**src/rtl/cic_decim_ctrl.sv**
```systemverilog
// Sequencing controller for the 4x decimating polyphase CIC filter: phase strobes,
// filter reset during idle/flush, warm-up discard and a one-deep output register.
module cic_decim_ctrl #(
  parameter int BW        = 11,
  parameter int OW        = BW + 4,
  parameter int FLUSH_CYC = 4,
  parameter int WARMUP    = 8
) (
  input  logic                 CLK,
  input  logic                 RES,
  input  logic                 EN,
  input  logic signed [OW-1:0] CIC_OUT,
  input  logic                 OUT_RDY,
  input  logic                 OVF_CLR,
  output logic                 CIC_RES,
  output logic                 EN_2,
  output logic                 EN_4,
  output logic [1:0]           PH,
  output logic signed [OW-1:0] OUT,
  output logic                 OUT_VLD,
  output logic                 OVF,
  output logic [1:0]           STATE
);

  typedef enum logic [1:0] {
    S_IDLE  = 2'd0,
    S_FLUSH = 2'd1,
    S_WARM  = 2'd2,
    S_RUN   = 2'd3
  } state_t;

  localparam logic [3:0] FLUSH_LAST = 4'(FLUSH_CYC - 1);
  localparam logic [7:0] WARM_LAST  = 8'(WARMUP - 1);

  state_t     state;
  state_t     state_nxt;
  logic [3:0] flush_cnt;
  logic [7:0] strobe_cnt;
  logic       active;
  logic       flush_done;
  logic       warm_done;
  logic       capture;
  logic       drop;

  assign flush_done = (flush_cnt == FLUSH_LAST);
  assign warm_done  = EN_4 && (strobe_cnt == WARM_LAST);

  // State register
  always_ff @(posedge CLK or negedge RES) begin
    if (!RES) state <= S_IDLE;
    else      state <= state_nxt;
  end

  // Next-state logic; EN low pulls every active state back to IDLE
  always_comb begin
    state_nxt = state;
    case (state)
      S_IDLE:  if (EN) state_nxt = S_FLUSH;
      S_FLUSH: begin
        if (!EN)             state_nxt = S_IDLE;
        else if (flush_done) state_nxt = (WARMUP > 0) ? S_WARM : S_RUN;
      end
      S_WARM: begin
        if (!EN)            state_nxt = S_IDLE;
        else if (warm_done) state_nxt = S_RUN;
      end
      S_RUN:   if (!EN) state_nxt = S_IDLE;
      default: state_nxt = S_IDLE;
    endcase
  end

  // Output decode from registered state and phase
  always_comb begin
    active  = (state == S_WARM) || (state == S_RUN);
    CIC_RES = active;
    EN_2    = active && PH[0];
    EN_4    = active && (PH == 2'd3);
    STATE   = state;
  end

  // Flush counter sits at zero outside FLUSH, so every entry starts a fresh count
  always_ff @(posedge CLK or negedge RES) begin
    if (!RES) begin
      flush_cnt <= '0;
    end else if (state == S_FLUSH) begin
      flush_cnt <= flush_cnt + 4'd1;
    end else begin
      flush_cnt <= '0;
    end
  end

  always_ff @(posedge CLK or negedge RES) begin
    if (!RES) begin
      strobe_cnt <= '0;
    end else if (state == S_WARM) begin
      if (EN_4) strobe_cnt <= strobe_cnt + 8'd1;
    end else begin
      strobe_cnt <= '0;
    end
  end

  // Phase runs continuously through WARM and RUN; it only rests in IDLE/FLUSH
  always_ff @(posedge CLK or negedge RES) begin
    if (!RES) begin
      PH <= '0;
    end else if (active && EN) begin
      PH <= PH + 2'd1;
    end else begin
      PH <= '0;
    end
  end

  // Handshake: a sample moves downstream at an edge where OUT_VLD and OUT_RDY
  // are both 1; while OUT_VLD=1 and OUT_RDY=0 the OUT register is frozen.
  assign capture = (state == S_RUN) && EN && EN_4;
  assign drop    = capture && OUT_VLD && !OUT_RDY;

  always_ff @(posedge CLK or negedge RES) begin
    if (!RES) begin
      OUT     <= '0;
      OUT_VLD <= 1'b0;
    end else if (state != S_IDLE && !EN) begin
      OUT_VLD <= 1'b0;
    end else if (capture && !drop) begin
      OUT     <= CIC_OUT;
      OUT_VLD <= 1'b1;
    end else if (OUT_VLD && OUT_RDY) begin
      OUT_VLD <= 1'b0;
    end
  end

  // Set has priority over clear so a drop on a clear cycle is never lost
  always_ff @(posedge CLK or negedge RES) begin
    if (!RES) begin
      OVF <= 1'b0;
    end else if (drop) begin
      OVF <= 1'b1;
    end else if (OVF_CLR) begin
      OVF <= 1'b0;
    end
  end

endmodule

```
**config.mk**
```make
export PLATFORM = asap7
export DESIGN_NAME = cic_decim_ctrl
export DESIGN_NICKNAME = d
export VERILOG_FILES = /design/src/rtl/cic_decim_ctrl.sv
export SDC_FILE = /design/constraint.sdc
export NUM_CORES = 1
export LEC_CHECK = 0
export BUFFER_PORTS_ARGS = -buffer_cell BUFx4_ASAP7_75t_R
export CAP_MARGIN = 5
export CORE_ASPECT_RATIO = 0.6
export CORE_MARGIN = 3
export CORE_UTILIZATION = 46
export CORNER = TC
export CTS_CLUSTER_SIZE = 16
export DETAILED_ROUTE_END_ITERATION = 8
export HOLD_SLACK_MARGIN = 8.0
export PLACE_DENSITY = 0.72
export SYNTH_ARGS = -nofsm -noshare
export SYNTH_HDL_FRONTEND = slang
export SYNTH_SLANG_ARGS = --single-unit
export TNS_END_PERCENT = 30
```
**constraint.sdc**
```tcl
# times in ps, capacitances in fF
create_clock -name CLK -period 811 [get_ports CLK]
set_input_delay 40.55 -clock CLK [delete_from_list [all_inputs] [get_ports CLK]]
set_output_delay 40.55 -clock CLK [all_outputs]
set_load 5 [all_outputs]
```
==> metrics.md, run 1 <==
| Metric | Value |
|---|---|
| Initial Util | `0.485` |
| GPL Wtd Cong | `0.553` |
| Pwr dens | `2450 nW/um^2` |
| RR Startpoint | `PH[0]$_DFF_PN0_` |
| Fillers | `254` |
| M3 WL | `206 um` |
| Largest net degree at the start of global routing | `34` |
| DRT Wirelength | `491 um` |
| M4 routed WL | `37 um` |
| DR vias | `1513` |
| Post-CTS setup buffers | `0` |
| Switching power | `23.7 uW` |
| Hold buffers post-CTS | `2` |
| Total congestion overflow | `0` |
| Insertion delay to the later sink of the worst-skew pair | `51 ps` |
| Crit. End Element | `flop` |
| Min-Delay Path Class | `primary input to flop` |
| Routed len/inst | `1.87 um` |
| Most frequent cells in the layout | `BUFx4, DFFASRHQNx1, TIEHIx1, INVx1, AND2x2` |
| FF+latch count, synth | `33` |
| Clk_skew | `5.36 ps` |
| Hold Startpoint | `EN` |
| TritonCTS clock tree | `built` |
| Residual DRC count | `0` |
| Setup Viol. Count Final | `0` |
| Fin util | `0.642` |
| CTS H-tree depth | `2` |
| DIE AREA | `170 um^2` |
| TNS Setup | `0 ps` |
| Footprint of the multi-input gates | `8.03 um^2` |
| Crit-path max FO | `16` |
| Setup slack on the worst flop-to-flop path | `513 ps` |
| Core area | `45.7 um^2` |
| Worst-margin pin slew | `88.1 ps` |
| DRT iter0 DRCs | `32` |
| Port Buffers | `43` |
| Most common cell after layout, fill and taps aside | `BUFx4` |
| Combinational power share | `0.201` |
| Worst slack, placed | `521 ps` |
| Post_cts resized | `0` |
| IO Pins | `44` |
| Number of max-cap violations | `0` |
| Internal power | `48.3 uW` |
| Slew Limit Fails | `0` |
| Sequential power share | `0.455` |
| Layout Cells excl Fill | `263` |
| Fin crit period | `298 ps` |
| Startpoint Class | `flop` |
| Hold Fails Final Rpt | `0` |
| Post-Syn Instances | `145` |
| Sequential fraction of the synthesis area | `0.564` |
| Sw frac | `0.329` |
| Max VDD drop | `0.000797 V` |
| Yosys cell types | `25` |
| Final layout net count | `244` |
| Root Driver | `BUFx2` |
| Status | `finished clean` |
| # rows | `19` |
| Mean Syn Cell Area | `0.153 um^2` |
| Critical-path top delay cell | `DFFASRHQNx1` |
| Clk sinks | `33` |
| DRT M2 WL | `182 um` |
| Worst relative slew slack | `0.725` |
| Top cells by area, synth | `DFFASRHQNx1, AND2x2, INVx1, AO21x2, AND3x1` |
| Clk slew on worst S/H paths | `30 ps` |
| WHS Path Cells | `2` |
| Critical path cell sequence | `OR2x2, OR5x2, INVx3, OA21x2` |
| CP peak stage delay | `87 ps` |
| Synth Warn # | `1` |
| Worst r2r path cells | `4` |
| Crit path DAT | `331 ps` |
| First-pass GRT wire length | `763 um` |
| DRT Pass-1 Iters | `4` |
| Post-Synthesis Cell Area | `22.2 um^2` |
| Area leader, netlist | `DFFASRHQNx1` |
| Post-placement cell count | `253` |
| Synth-to-Final Area Change | `32.3%` |
| RSZ-0062 raised after global routing | `false` |
| GRT Util Overall | `0.0356` |
| Critical path class | `flop to flop` |
| Fin crit share | `0.368` |
| Post-synth top area share | `0.564` |
| Worst setup margin | `513 ps` |
| Worst Hold End | `PH[0]$_DFF_PN0_` |
| Max Fclk | `3.35 GHz` |
| Register Area | `12.5 um^2` |
| Worst r2r dst | `OUT[12]$_DFFE_PN0P_` |
| Power share of the clock group | `0.344` |
| Leak Pwr | `22.8 nW` |
| DRT antenna net count | `0` |
| Post-DP HPWL | `396 um` |
| DR vias/cell | `5.75` |
| DIE HEIGHT | `11.4 um` |
| Req. time, crit path | `844 ps` |
| Layout cell share with drive strength beyond 1 | `0.427` |
| Clock Tree Buf Depth | `2` |
| ANT cells | `0` |
| CTS Buf Count | `5` |
| Die width | `15.0 um` |
| Number of global-route vias before repair | `1468` |
-- registers in the layout, summed over array words and instances, names as in the netlist --
signal	flops
OUT	15
flush_cnt	4
strobe_cnt	8
OVF	1
OUT_VLD	1
PH	2
STATE	2
-- critical path, delay by kind of cell, from the launching register on --
| family | cells | cell delay [ps] |
|---|---|---|
| AOI/OAI and AO/OA | 1 | 30 |
| DFF | 1 | 87 |
| buffers and inverters | 1 | 37 |
| and+or+nand+nor | 2 | 123 |
-- worst max path at each step --
stage / slack, ps / cells after the start / startpoint / to
global route: 505 / 4 / PH[0]$_DFF_PN0_ / OUT[10]$_DFFE_PN0P_
detailed placement: 521 / 4 / PH[0]$_DFF_PN0_ / OUT[13]$_DFFE_PN0P_
finish: 513 / 4 / PH[0]$_DFF_PN0_ / OUT[12]$_DFFE_PN0P_
CTS: 514 / 4 / PH[0]$_DFF_PN0_ / OUT[13]$_DFFE_PN0P_
global placement: 526 / 4 / PH[0]$_DFF_PN0_ / OUT[5]$_DFFE_PN0P_
floorplan: 535 / 5 / PH[0]$_DFF_PN0_ / strobe_cnt[7]$_DFFE_PN0P_
-- area by class of cell --
class | instances | share of cell area
clock buffer | 8 | 0.0199
tap | 38 | 0.0378
timing repair buffer | 45 | 0.155
inverter | 25 | 0.0383
sequential | 33 | 0.426
tie | 33 | 0.0492
multi-input combinational | 81 | 0.274
-- routing by layer --
layer  track usage  vias up  part of all wire
M7               0        -                 0
M6               0        0                 0
M5          0.0280        0              0.13
M4          0.0118       44             0.075
M3          0.0625       89              0.42
M2          0.0740      794              0.37
M1               -      586                 -
-- power groups by stage --
| stage | sequential (mW) | clock [mW] | combinational, mW |
|---|---|---|---|
| final | 0.0328 | 0.0248 | 0.0145 |
| after detailed placement | 0.0337 | 0 | 0.0145 |
| after CTS | 0.0328 | 0.0250 | 0.0147 |
| after global routing | 0.0329 | 0.0267 | 0.0154 |
| after floorplan | 0.0334 | 0 | 0.00852 |
| after global placement | 0.0337 | 0 | 0.0143 |
-- Yosys cell counts (all sizes together) --
library cell	number
OR4	2
TIEHI	1
OAI21	3
AO21	14
DFFASRHQN	33
NAND2	6
AOI21	1
NOR2	3
OA211	1
XOR2	5
BUF	5
OA21	3
AND4	2
INV	25
OR2	5
AND2	17
AND3	11
OR3	4
OR5	4
-- through the flow --
step           cell area, um^2  hold WS (ps)  power, mW
2_1_floorplan             23.6          19.4     0.0419
5_1_grt                   29.3          9.22     0.0750
3_3_place_gp              28.6          56.5     0.0480
4_1_cts                   29.3          12.0     0.0725
6_report                  29.3          11.7     0.0720
3_5_place_dp              28.6          56.9     0.0482
-- cell families after synthesis --
logic type / share of synthesized area
buffers and inverters: 0.0717
flip-flops: 0.564
AO/OA/AOI/OAI: 0.102
XOR/XNOR: 0.0362
other: 0.00197
AND/OR/NAND/NOR: 0.224
Note: power is estimated with default switching activity, not from simulation.
==> run 2: changes to the inputs <==
ABC_AREA = 1   (was unset)
PLACE_DENSITY = 0.7   (was 0.72)
clock period = 310 ps   (was 811 ps; I/O delays follow)
==> run 2 against run 1 <==
Total power grew to 6.4 times the previous value. Sequential power grew to 4.1 times the previous value. Cell count grew 33%. Worst setup slack lost 480 ps. Hold slack gained 2.0 ps. Flip-flop and latch count is the same. Clock-buffer cell count is the same. Register-to-register slack lost 480 ps. Routed wire length grew 11%. Non-clock buffer count grew 38. Critical path type unchanged.
==> metrics.md, run 2 <==
| Metric | Value |
|---|---|
| Worst r2r dst | `OUT[6]$_DFFE_PN0P_ (was OUT[12]$_DFFE_PN0P_)` |
| Status | `finished clean (unchanged)` |
| Fin util | `0.666 (was 0.642)` |
| DRT antenna net count | `0 (unchanged)` |
| Hold buffers post-CTS | `38 (was 2)` |
| Compound-Gate Fraction of Synth Area | `0.177 (was 0.102)` |
| Largest register FFs | `15 (unchanged)` |
| Most frequent cells in the layout | `INVx1, BUFx2, BUFx4, DFFASRHQNx1, TIEHIx1 (was BUFx4, DFFASRHQNx1, TIEHIx1, INVx1, AND2x2)` |
| Top cells by area, synth | `DFFASRHQNx1, OAI21x1, INVx1, NAND2x2, NOR2x1 (was DFFASRHQNx1, AND2x2, INVx1, AO21x2, AND3x1)` |
| Core area | `55.7 um^2 (was 45.7 um^2)` |
| Critical path cell sequence | `NOR2x2, NAND2x2, OR4x2, BUFx6f, NAND2x2, OAI21x1 (was OR2x2, OR5x2, INVx3, OA21x2)` |
| DRT Pass-1 Iters | `3 (was 4)` |
| Fin crit share | `0.880 (was 0.368)` |
| Residual DRC count | `0 (unchanged)` |
| Critical path class | `flop to flop (unchanged)` |
| Sequential power share | `0.296 (was 0.455)` |
| Combinational power share | `0.500 (was 0.201)` |
| Placed inst area | `33.4 um^2 (was 28.6 um^2)` |
| Clock Tree Buf Depth | `2 (unchanged)` |
| Layout cell share with drive strength beyond 1 | `0.356 (was 0.427)` |
| Clk slew on worst S/H paths | `31 ps (was 30 ps)` |
| DR vias/cell | `5.49 (was 5.75)` |
| Crit path DAT | `318 ps (was 331 ps)` |
| Hold Fails Final Rpt | `0 (unchanged)` |
| Fillers | `325 (was 254)` |
| Worst Hold End | `OUT_VLD$_DFFE_PN0P_ (was PH[0]$_DFF_PN0_)` |
| Post-Syn Instances | `192 (was 145)` |
| Pwr dens | `12400 nW/um^2 (was 2450 nW/um^2)` |
| Setup slack on the worst flop-to-flop path | `37 ps (was 513 ps)` |
| DIE HEIGHT | `11.9 um (was 11.4 um)` |
| Synth Warn # | `1 (unchanged)` |
| Footprint of the multi-input gates | `11.4 um^2 (was 8.03 um^2)` |
| Worst setup margin | `37.3 ps (was 513 ps)` |
| DR vias | `1926 (was 1513)` |
| Largest regs | `OUT: 15 flops, strobe_cnt: 8 flops, flush_cnt: 4 flops (unchanged)` |
| CP peak stage delay | `82 ps (was 87 ps)` |
| GPL Wtd Cong | `0.521 (was 0.553)` |
| Final instance area | `37.1 um^2 (was 29.3 um^2)` |
| M3 GRT Util | `0.0627 (was 0.0625)` |
| Post-Synthesis Cell Area | `26.9 um^2 (was 22.2 um^2)` |
| WHS Path Cells | `5 (was 2)` |
| RSZ-0062 raised after global routing | `false (unchanged)` |
| Power share of the clock group | `0.204 (was 0.344)` |
| CP most frequent cell | `NAND2x2` |
| DRT iter0 DRCs | `6 (was 32)` |
| Setup Viol. Count Final | `0 (unchanged)` |
| Max VDD drop | `0.00478 V (was 0.000797 V)` |
| Max Fclk | `3.67 GHz (was 3.35 GHz)` |
| Number of global-route vias before repair | `1818 (was 1468)` |
| Synthesized-area fraction occupied by xor and xnor cells | `0 (was 0.0362)` |
| Synth Flop Type | `DFFASRHQNx1 (unchanged)` |
| Slew Limit Fails | `0 (unchanged)` |
| Root Driver | `BUFx2 (unchanged)` |
| Hold Startpoint | `OUT_RDY (was EN)` |
| Clk sinks | `33 (unchanged)` |
| Main combinational cell family by area after synthesis | `simple AND/OR/NAND/NOR gates (unchanged)` |
| Worst r2r path cells | `6 (was 4)` |
| Leak Pwr | `27.6 nW (was 22.8 nW)` |
| IO Pins | `44 (unchanged)` |
| Largest net degree at the start of global routing | `34 (unchanged)` |
| Final layout net count | `328 (was 244)` |
| Sequential fraction of the synthesis area | `0.464 (was 0.564)` |
| Fin crit period | `273 ps (was 298 ps)` |
| Number of max-cap violations | `0 (unchanged)` |
| M2 GRT Util | `0.0793 (was 0.0740)` |
| # rows | `21 (was 19)` |
| Synth-to-Final Area Change | `37.7% (was 32.3%)` |
| Most common cell after layout, fill and taps aside | `INVx1 (was BUFx4)` |
| Post_cts resized | `0 (unchanged)` |
| Die width | `15.9 um (was 15.0 um)` |
| Grt peak-use layer | `M2 (unchanged)` |
| DRT Wirelength | `547 um (was 491 um)` |
| Adder-Cell Fraction of Synth Area | `0 (unchanged)` |
| TNS Setup | `0 ps (unchanged)` |
| Total congestion overflow | `0 (unchanged)` |
| M4 usage | `0.0214 (was 0.0118)` |
| Internal power | `261 uW (was 48.3 uW)` |
| FF+latch count, synth | `33 (unchanged)` |
| Initial Util | `0.484 (was 0.485)` |
| RR Startpoint | `PH[0]$_DFF_PN0_ (unchanged)` |
| Most common cell in the netlist | `INVx1 (was DFFASRHQNx1)` |
| Crit-path max FO | `31 (was 16)` |
| Switching power | `198 uW (was 23.7 uW)` |
| Post-synth top area share | `0.464 (was 0.564)` |
| DIE AREA | `189 um^2 (was 170 um^2)` |
| Req. time, crit path | `355 ps (was 844 ps)` |
| Register Area | `12.5 um^2 (unchanged)` |
| Crit. End Element | `flop (unchanged)` |
| Worst-margin pin slew | `142 ps (was 88.1 ps)` |
| Startpoint Class | `flop (unchanged)` |
| Routed len/inst | `1.56 um (was 1.87 um)` |
| Min-Delay Path Class | `primary input to flop (unchanged)` |
| Post-DP HPWL | `424 um (was 396 um)` |
| CTS Buf Count | `5 (unchanged)` |
| CTS H-tree depth | `2 (unchanged)` |
| GRT Util Overall | `0.0370 (was 0.0356)` |
| FFs w/ async S/R, synth | `1.00 (unchanged)` |
| Yosys cell types | `24 (was 25)` |
| Overall power | `460 uW (was 72.0 uW)` |
| Insertion delay to the later sink of the worst-skew pair | `51 ps (about the same)` |
| Post-CTS setup buffers | `0 (unchanged)` |
| Mean Syn Cell Area | `0.140 um^2 (was 0.153 um^2)` |
| ANT cells | `0 (unchanged)` |
| Sw frac | `0.431 (was 0.329)` |
| Area leader, netlist | `DFFASRHQNx1 (unchanged)` |
| Clk_skew | `4.65 ps (was 5.36 ps)` |
| Reg with most FFs | `OUT (unchanged)` |
| First-pass GRT wire length | `894 um (was 763 um)` |
| Critical-path top delay cell | `DFFASRHQNx1 (unchanged)` |
| Area share of and/or/nand/nor cells after synthesis | `0.245 (was 0.224)` |
| Worst relative slew slack | `0.556 (was 0.725)` |
| Port Buffers | `43 (unchanged)` |
| Post-synth top cells | `INVx1, DFFASRHQNx1, OAI21x1 (was DFFASRHQNx1, INVx1, AND2x2)` |
| TritonCTS clock tree | `built (unchanged)` |
| Worst slack, placed | `46.6 ps (was 521 ps)` |
## run 2: changes by cell type in the layout (fill, tap and decap cells not counted), moves of 3 or more
cell and change:
AND2x2 -16, AO21x2 -10, AOI21x1 +6, BUFx2 +33
INVx1 +22, NAND2x1 +6, NAND2x2 +11, NAND3x1 +4
NOR2x1 +11, OAI21x1 +22, OR2x2 -5, OR5x1 -3
XOR2x2 -5
## run 2: worst max-delay path by stage
stage	startpoint	to	slack, ps	depth (start not counted)
finish	PH[0]$_DFF_PN0_	OUT[6]$_DFFE_PN0P_	37	6
global route	PH[0]$_DFF_PN0_	OUT[13]$_DFFE_PN0P_	28	6
global placement	PH[0]$_DFF_PN0_	OUT[9]$_DFFE_PN0P_	49	5
floorplan	PH[0]$_DFF_PN0_	OUT[10]$_DFFE_PN0P_	62	5
detailed placement	PH[0]$_DFF_PN0_	OUT[9]$_DFFE_PN0P_	47	5
CTS	PH[0]$_DFF_PN0_	OUT[11]$_DFFE_PN0P_	39	6
## run 2: critical path, delay by kind of cell, from the launching register on
family | cells | cell delay [ps]
flops | 1 | 82
compound gates | 1 | 13
buf+inv | 1 | 35
simple gates | 4 | 118
## run 2: cell type report
type / count / share of cell area
Tap cell: 42 / 0.0330
Sequential cell: 33 / 0.337
Inverter: 48 / 0.0597
Timing Repair Buffer: 83 / 0.199
Clock buffer: 8 / 0.0248
Tie cell: 33 / 0.0389
Multi-Input combinational cell: 104 / 0.307
## run 2: power groups by stage
stage	logic [mW]	registers, mW	clock network (mW)
after floorplan	0.177	0.131	0
after global placement	0.225	0.139	0
after detailed placement	0.226	0.139	0
after CTS	0.234	0.136	0.0951
after global routing	0.244	0.137	0.0998
final	0.230	0.136	0.0939
## run 2: per-layer routing
metal | share of wire | wire, um
M2 | 0.38 | 206
M6 | 0 | 0
M4 | 0.12 | 67
M5 | 0.082 | 45
M7 | 0 | 0
M3 | 0.42 | 228
## run 2: kinds of logic (layout without fill, tap and decap cells)
| kind of cell | after synthesis | after routing |
|---|---|---|
| AOI/OAI and AO/OA | 42 | 42 |
| buffers and inverters | 54 | 139 |
| DFF | 33 | 33 |
| other | 1 | 33 |
| and+or+nand+nor | 62 | 62 |
## run 2: per-stage QoR
stage | hold WS [ps] | cells
after floorplan | -5.66 | 224
after global placement | 34.4 | 305
after detailed placement | 34.4 | 305
after CTS | 13.8 | 351
after global routing | 12.6 | 351
final | 13.7 | 351
==> run 3: changes to the inputs <==
BUFFER_PORTS_ARGS = -buffer_cell BUFx2_ASAP7_75t_R   (was -buffer_cell BUFx4_ASAP7_75t_R)
CORE_MARGIN = 2   (was 3)
==> run 3 against run 2 <==
Worst setup slack better by 0.87 ps. Cell area down 4.3%. Core utilization down 2.9 points. Clock-buffer cell count unchanged. First-iteration DRC count rose to 8.3 times the previous value. Sequential share of layout area up 1.5 points. Routed wire length down 7.1%. Fmax up 0.32%. Cell count unchanged. Sequential power about the same. Total power down 9.6%.
==> metrics.md, run 3 (synthesized netlist as in run 2, its figures left out) <==
| Metric | Value |
|---|---|
| Final layout net count | `328 (unchanged)` |
| Die width | `13.9 um (was 15.9 um)` |
| Root Driver | `BUFx2 (unchanged)` |
| Setup Viol. Count Final | `0 (unchanged)` |
| Worst Hold End | `OUT_VLD$_DFFE_PN0P_ (unchanged)` |
| Largest net degree at the start of global routing | `34 (unchanged)` |
| DRT Pass-1 Iters | `2 (was 3)` |
| Routed len/inst | `1.45 um (was 1.56 um)` |
| TritonCTS clock tree | `built (unchanged)` |
| Synth-to-Final Area Change | `31.8% (was 37.7%)` |
| DR vias | `1956 (was 1926)` |
| Crit. End Element | `flop (unchanged)` |
| DRT Wirelength | `508 um (was 547 um)` |
| Worst-margin pin slew | `148 ps (was 142 ps)` |
| ANT cells | `0 (unchanged)` |
| Largest regs | `OUT: 15 flops, strobe_cnt: 8 flops, flush_cnt: 4 flops (unchanged)` |
| RR Startpoint | `PH[0]$_DFF_PN0_ (unchanged)` |
| Clk sinks | `33 (unchanged)` |
| WHS Path Cells | `5 (unchanged)` |
| Initial Util | `0.484 (unchanged)` |
| Clock Tree Buf Depth | `2 (unchanged)` |
| Most common cell after layout, fill and taps aside | `BUFx2 (was INVx1)` |
| Req. time, crit path | `354 ps (was 355 ps)` |
| Startpoint Class | `flop (unchanged)` |
| Post_cts resized | `0 (unchanged)` |
| Core area | `55.7 um^2 (unchanged)` |
| Crit path DAT | `316 ps (was 318 ps)` |
| Layout Cells excl Fill | `351 (unchanged)` |
| Clk_skew | `4.05 ps (was 4.65 ps)` |
| Hold buffers post-CTS | `38 (unchanged)` |
| DRT iter0 DRCs | `50 (was 6)` |
| Largest register FFs | `15 (unchanged)` |
| Slew Limit Fails | `0 (unchanged)` |
| GPL Wtd Cong | `0.553 (was 0.521)` |
| Residual DRC count | `0 (unchanged)` |
| Crit-path max FO | `31 (unchanged)` |
| Most frequent cells in the layout | `BUFx2, INVx1, DFFASRHQNx1, TIEHIx1, OAI21x1 (was INVx1, BUFx2, BUFx4, DFFASRHQNx1, TIEHIx1)` |
| Worst r2r path cells | `6 (unchanged)` |
| IO Pins | `44 (unchanged)` |
| Worst r2r dst | `OUT[12]$_DFFE_PN0P_ (was OUT[6]$_DFFE_PN0P_)` |
| CTS H-tree depth | `2 (unchanged)` |
| # rows | `21 (unchanged)` |
| Worst relative slew slack | `0.537 (was 0.556)` |
| DIE AREA | `138 um^2 (was 189 um^2)` |
| Port Buffers | `43 (unchanged)` |
| Max VDD drop | `0.00504 V (was 0.00478 V)` |
| DIE HEIGHT | `9.93 um (was 11.9 um)` |
| RSZ-0062 raised after global routing | `false (unchanged)` |
| Fin crit period | `272 ps (was 273 ps)` |
| Reg with most FFs | `OUT (unchanged)` |
| DR vias/cell | `5.57 (was 5.49)` |
| Status | `finished clean (unchanged)` |
| Fin crit share | `0.877 (was 0.880)` |
| DRT antenna net count | `0 (unchanged)` |
| Layout cell share with drive strength beyond 1 | `0.356 (unchanged)` |
| Hold Startpoint | `OUT_RDY (unchanged)` |
| Number of max-cap violations | `0 (unchanged)` |
| Post-DP HPWL | `386 um (was 424 um)` |
| Leak Pwr | `24.3 nW (was 27.6 nW)` |
| GRT Util Overall | `0.0471 (was 0.0370)` |
| Pwr dens | `11700 nW/um^2 (was 12400 nW/um^2)` |
| Worst setup margin | `38.2 ps (was 37.3 ps)` |
| TNS Setup | `0 ps (unchanged)` |
| Setup slack on the worst flop-to-flop path | `38 ps (was 37 ps)` |
| Hold Fails Final Rpt | `0 (unchanged)` |
| Critical path class | `flop to flop (unchanged)` |
| Clk slew on worst S/H paths | `30 ps (was 31 ps)` |
| CTS Buf Count | `5 (unchanged)` |
| Worst slack, placed | `46.1 ps (was 46.6 ps)` |
| Min-Delay Path Class | `primary input to flop (unchanged)` |
| Total congestion overflow | `0 (unchanged)` |
| First-pass GRT wire length | `843 um (was 894 um)` |
| Post-CTS setup buffers | `0 (unchanged)` |
| Max Fclk | `3.68 GHz (was 3.67 GHz)` |
| Post-placement cell count | `305 (unchanged)` |
| Number of global-route vias before repair | `1822 (was 1818)` |
| Insertion delay to the later sink of the worst-skew pair | `50 ps (was 51 ps)` |
run 3: cell types whose count changed in the layout (fill, tap and decap cells not counted):
cell and delta:
BUFx10 -1, BUFx4 -43, BUFx2 +46, BUFx8 -2
run 3: layout make-up:
class,instances,area (um^2)
tap,42,1.22
multi-input combinational,104,11.4
tie,33,1.44
sequential,33,12.5
timing repair buffer,83,6.14
fill,304,20.2
inverter,48,2.22
clock buffer,8,0.583
run 3: how the worst max path moves through the flow:
stage | from | depth (start not counted) | slack [ps] | to
4_1_cts | PH[0]$_DFF_PN0_ | 6 | 37 | OUT[11]$_DFFE_PN0P_
2_1_floorplan | PH[0]$_DFF_PN0_ | 5 | 62 | OUT[10]$_DFFE_PN0P_
6_report | PH[0]$_DFF_PN0_ | 6 | 38 | OUT[12]$_DFFE_PN0P_
3_3_place_gp | PH[0]$_DFF_PN0_ | 5 | 50 | OUT[7]$_DFFE_PN0P_
5_1_grt | PH[0]$_DFF_PN0_ | 6 | 31 | OUT[14]$_DFFE_PN0P_
3_5_place_dp | PH[0]$_DFF_PN0_ | 5 | 46 | OUT[14]$_DFFE_PN0P_
run 3: per-layer routing:
layer / vias to the layer above / track usage / wire [um] / part of all wire
M1: 789 / - / - / -
M4: 26 / 0.0208 / 44 / 0.087
M6: 0 / 0 / 0 / 0
M7: - / 0 / 0 / 0
M5: 0 / 0.0190 / 21 / 0.041
M3: 91 / 0.0846 / 228 / 0.45
M2: 1050 / 0.107 / 213 / 0.42
run 3: worst max-delay path: stages, from the launching register on:
cell and delay [ps]:
DFFASRHQNx1 82, NOR2x2 33, NAND2x2 18, OR4x2 44, BUFx6f 40, NAND2x1 26, OAI21x1 13
run 3: where the power goes:
group          leakage (nW)  switching [mW]  internal, mW
clock                 0.546          0.0401        0.0258
sequential             4.93          0.0188         0.118
combinational          18.8           0.137        0.0762
run 3: metrics by stage:
stage                     hold WS, ps   util  cell area, um^2  power [mW]
after floorplan                 -5.66      -             28.3       0.308
after global placement           28.5  0.577             32.1       0.346
after detailed placement         29.3  0.577             32.1       0.347
after CTS                        8.32  0.637             35.5       0.419
after global routing             8.61  0.637             35.5       0.434
final                            9.50  0.637             35.5       0.415
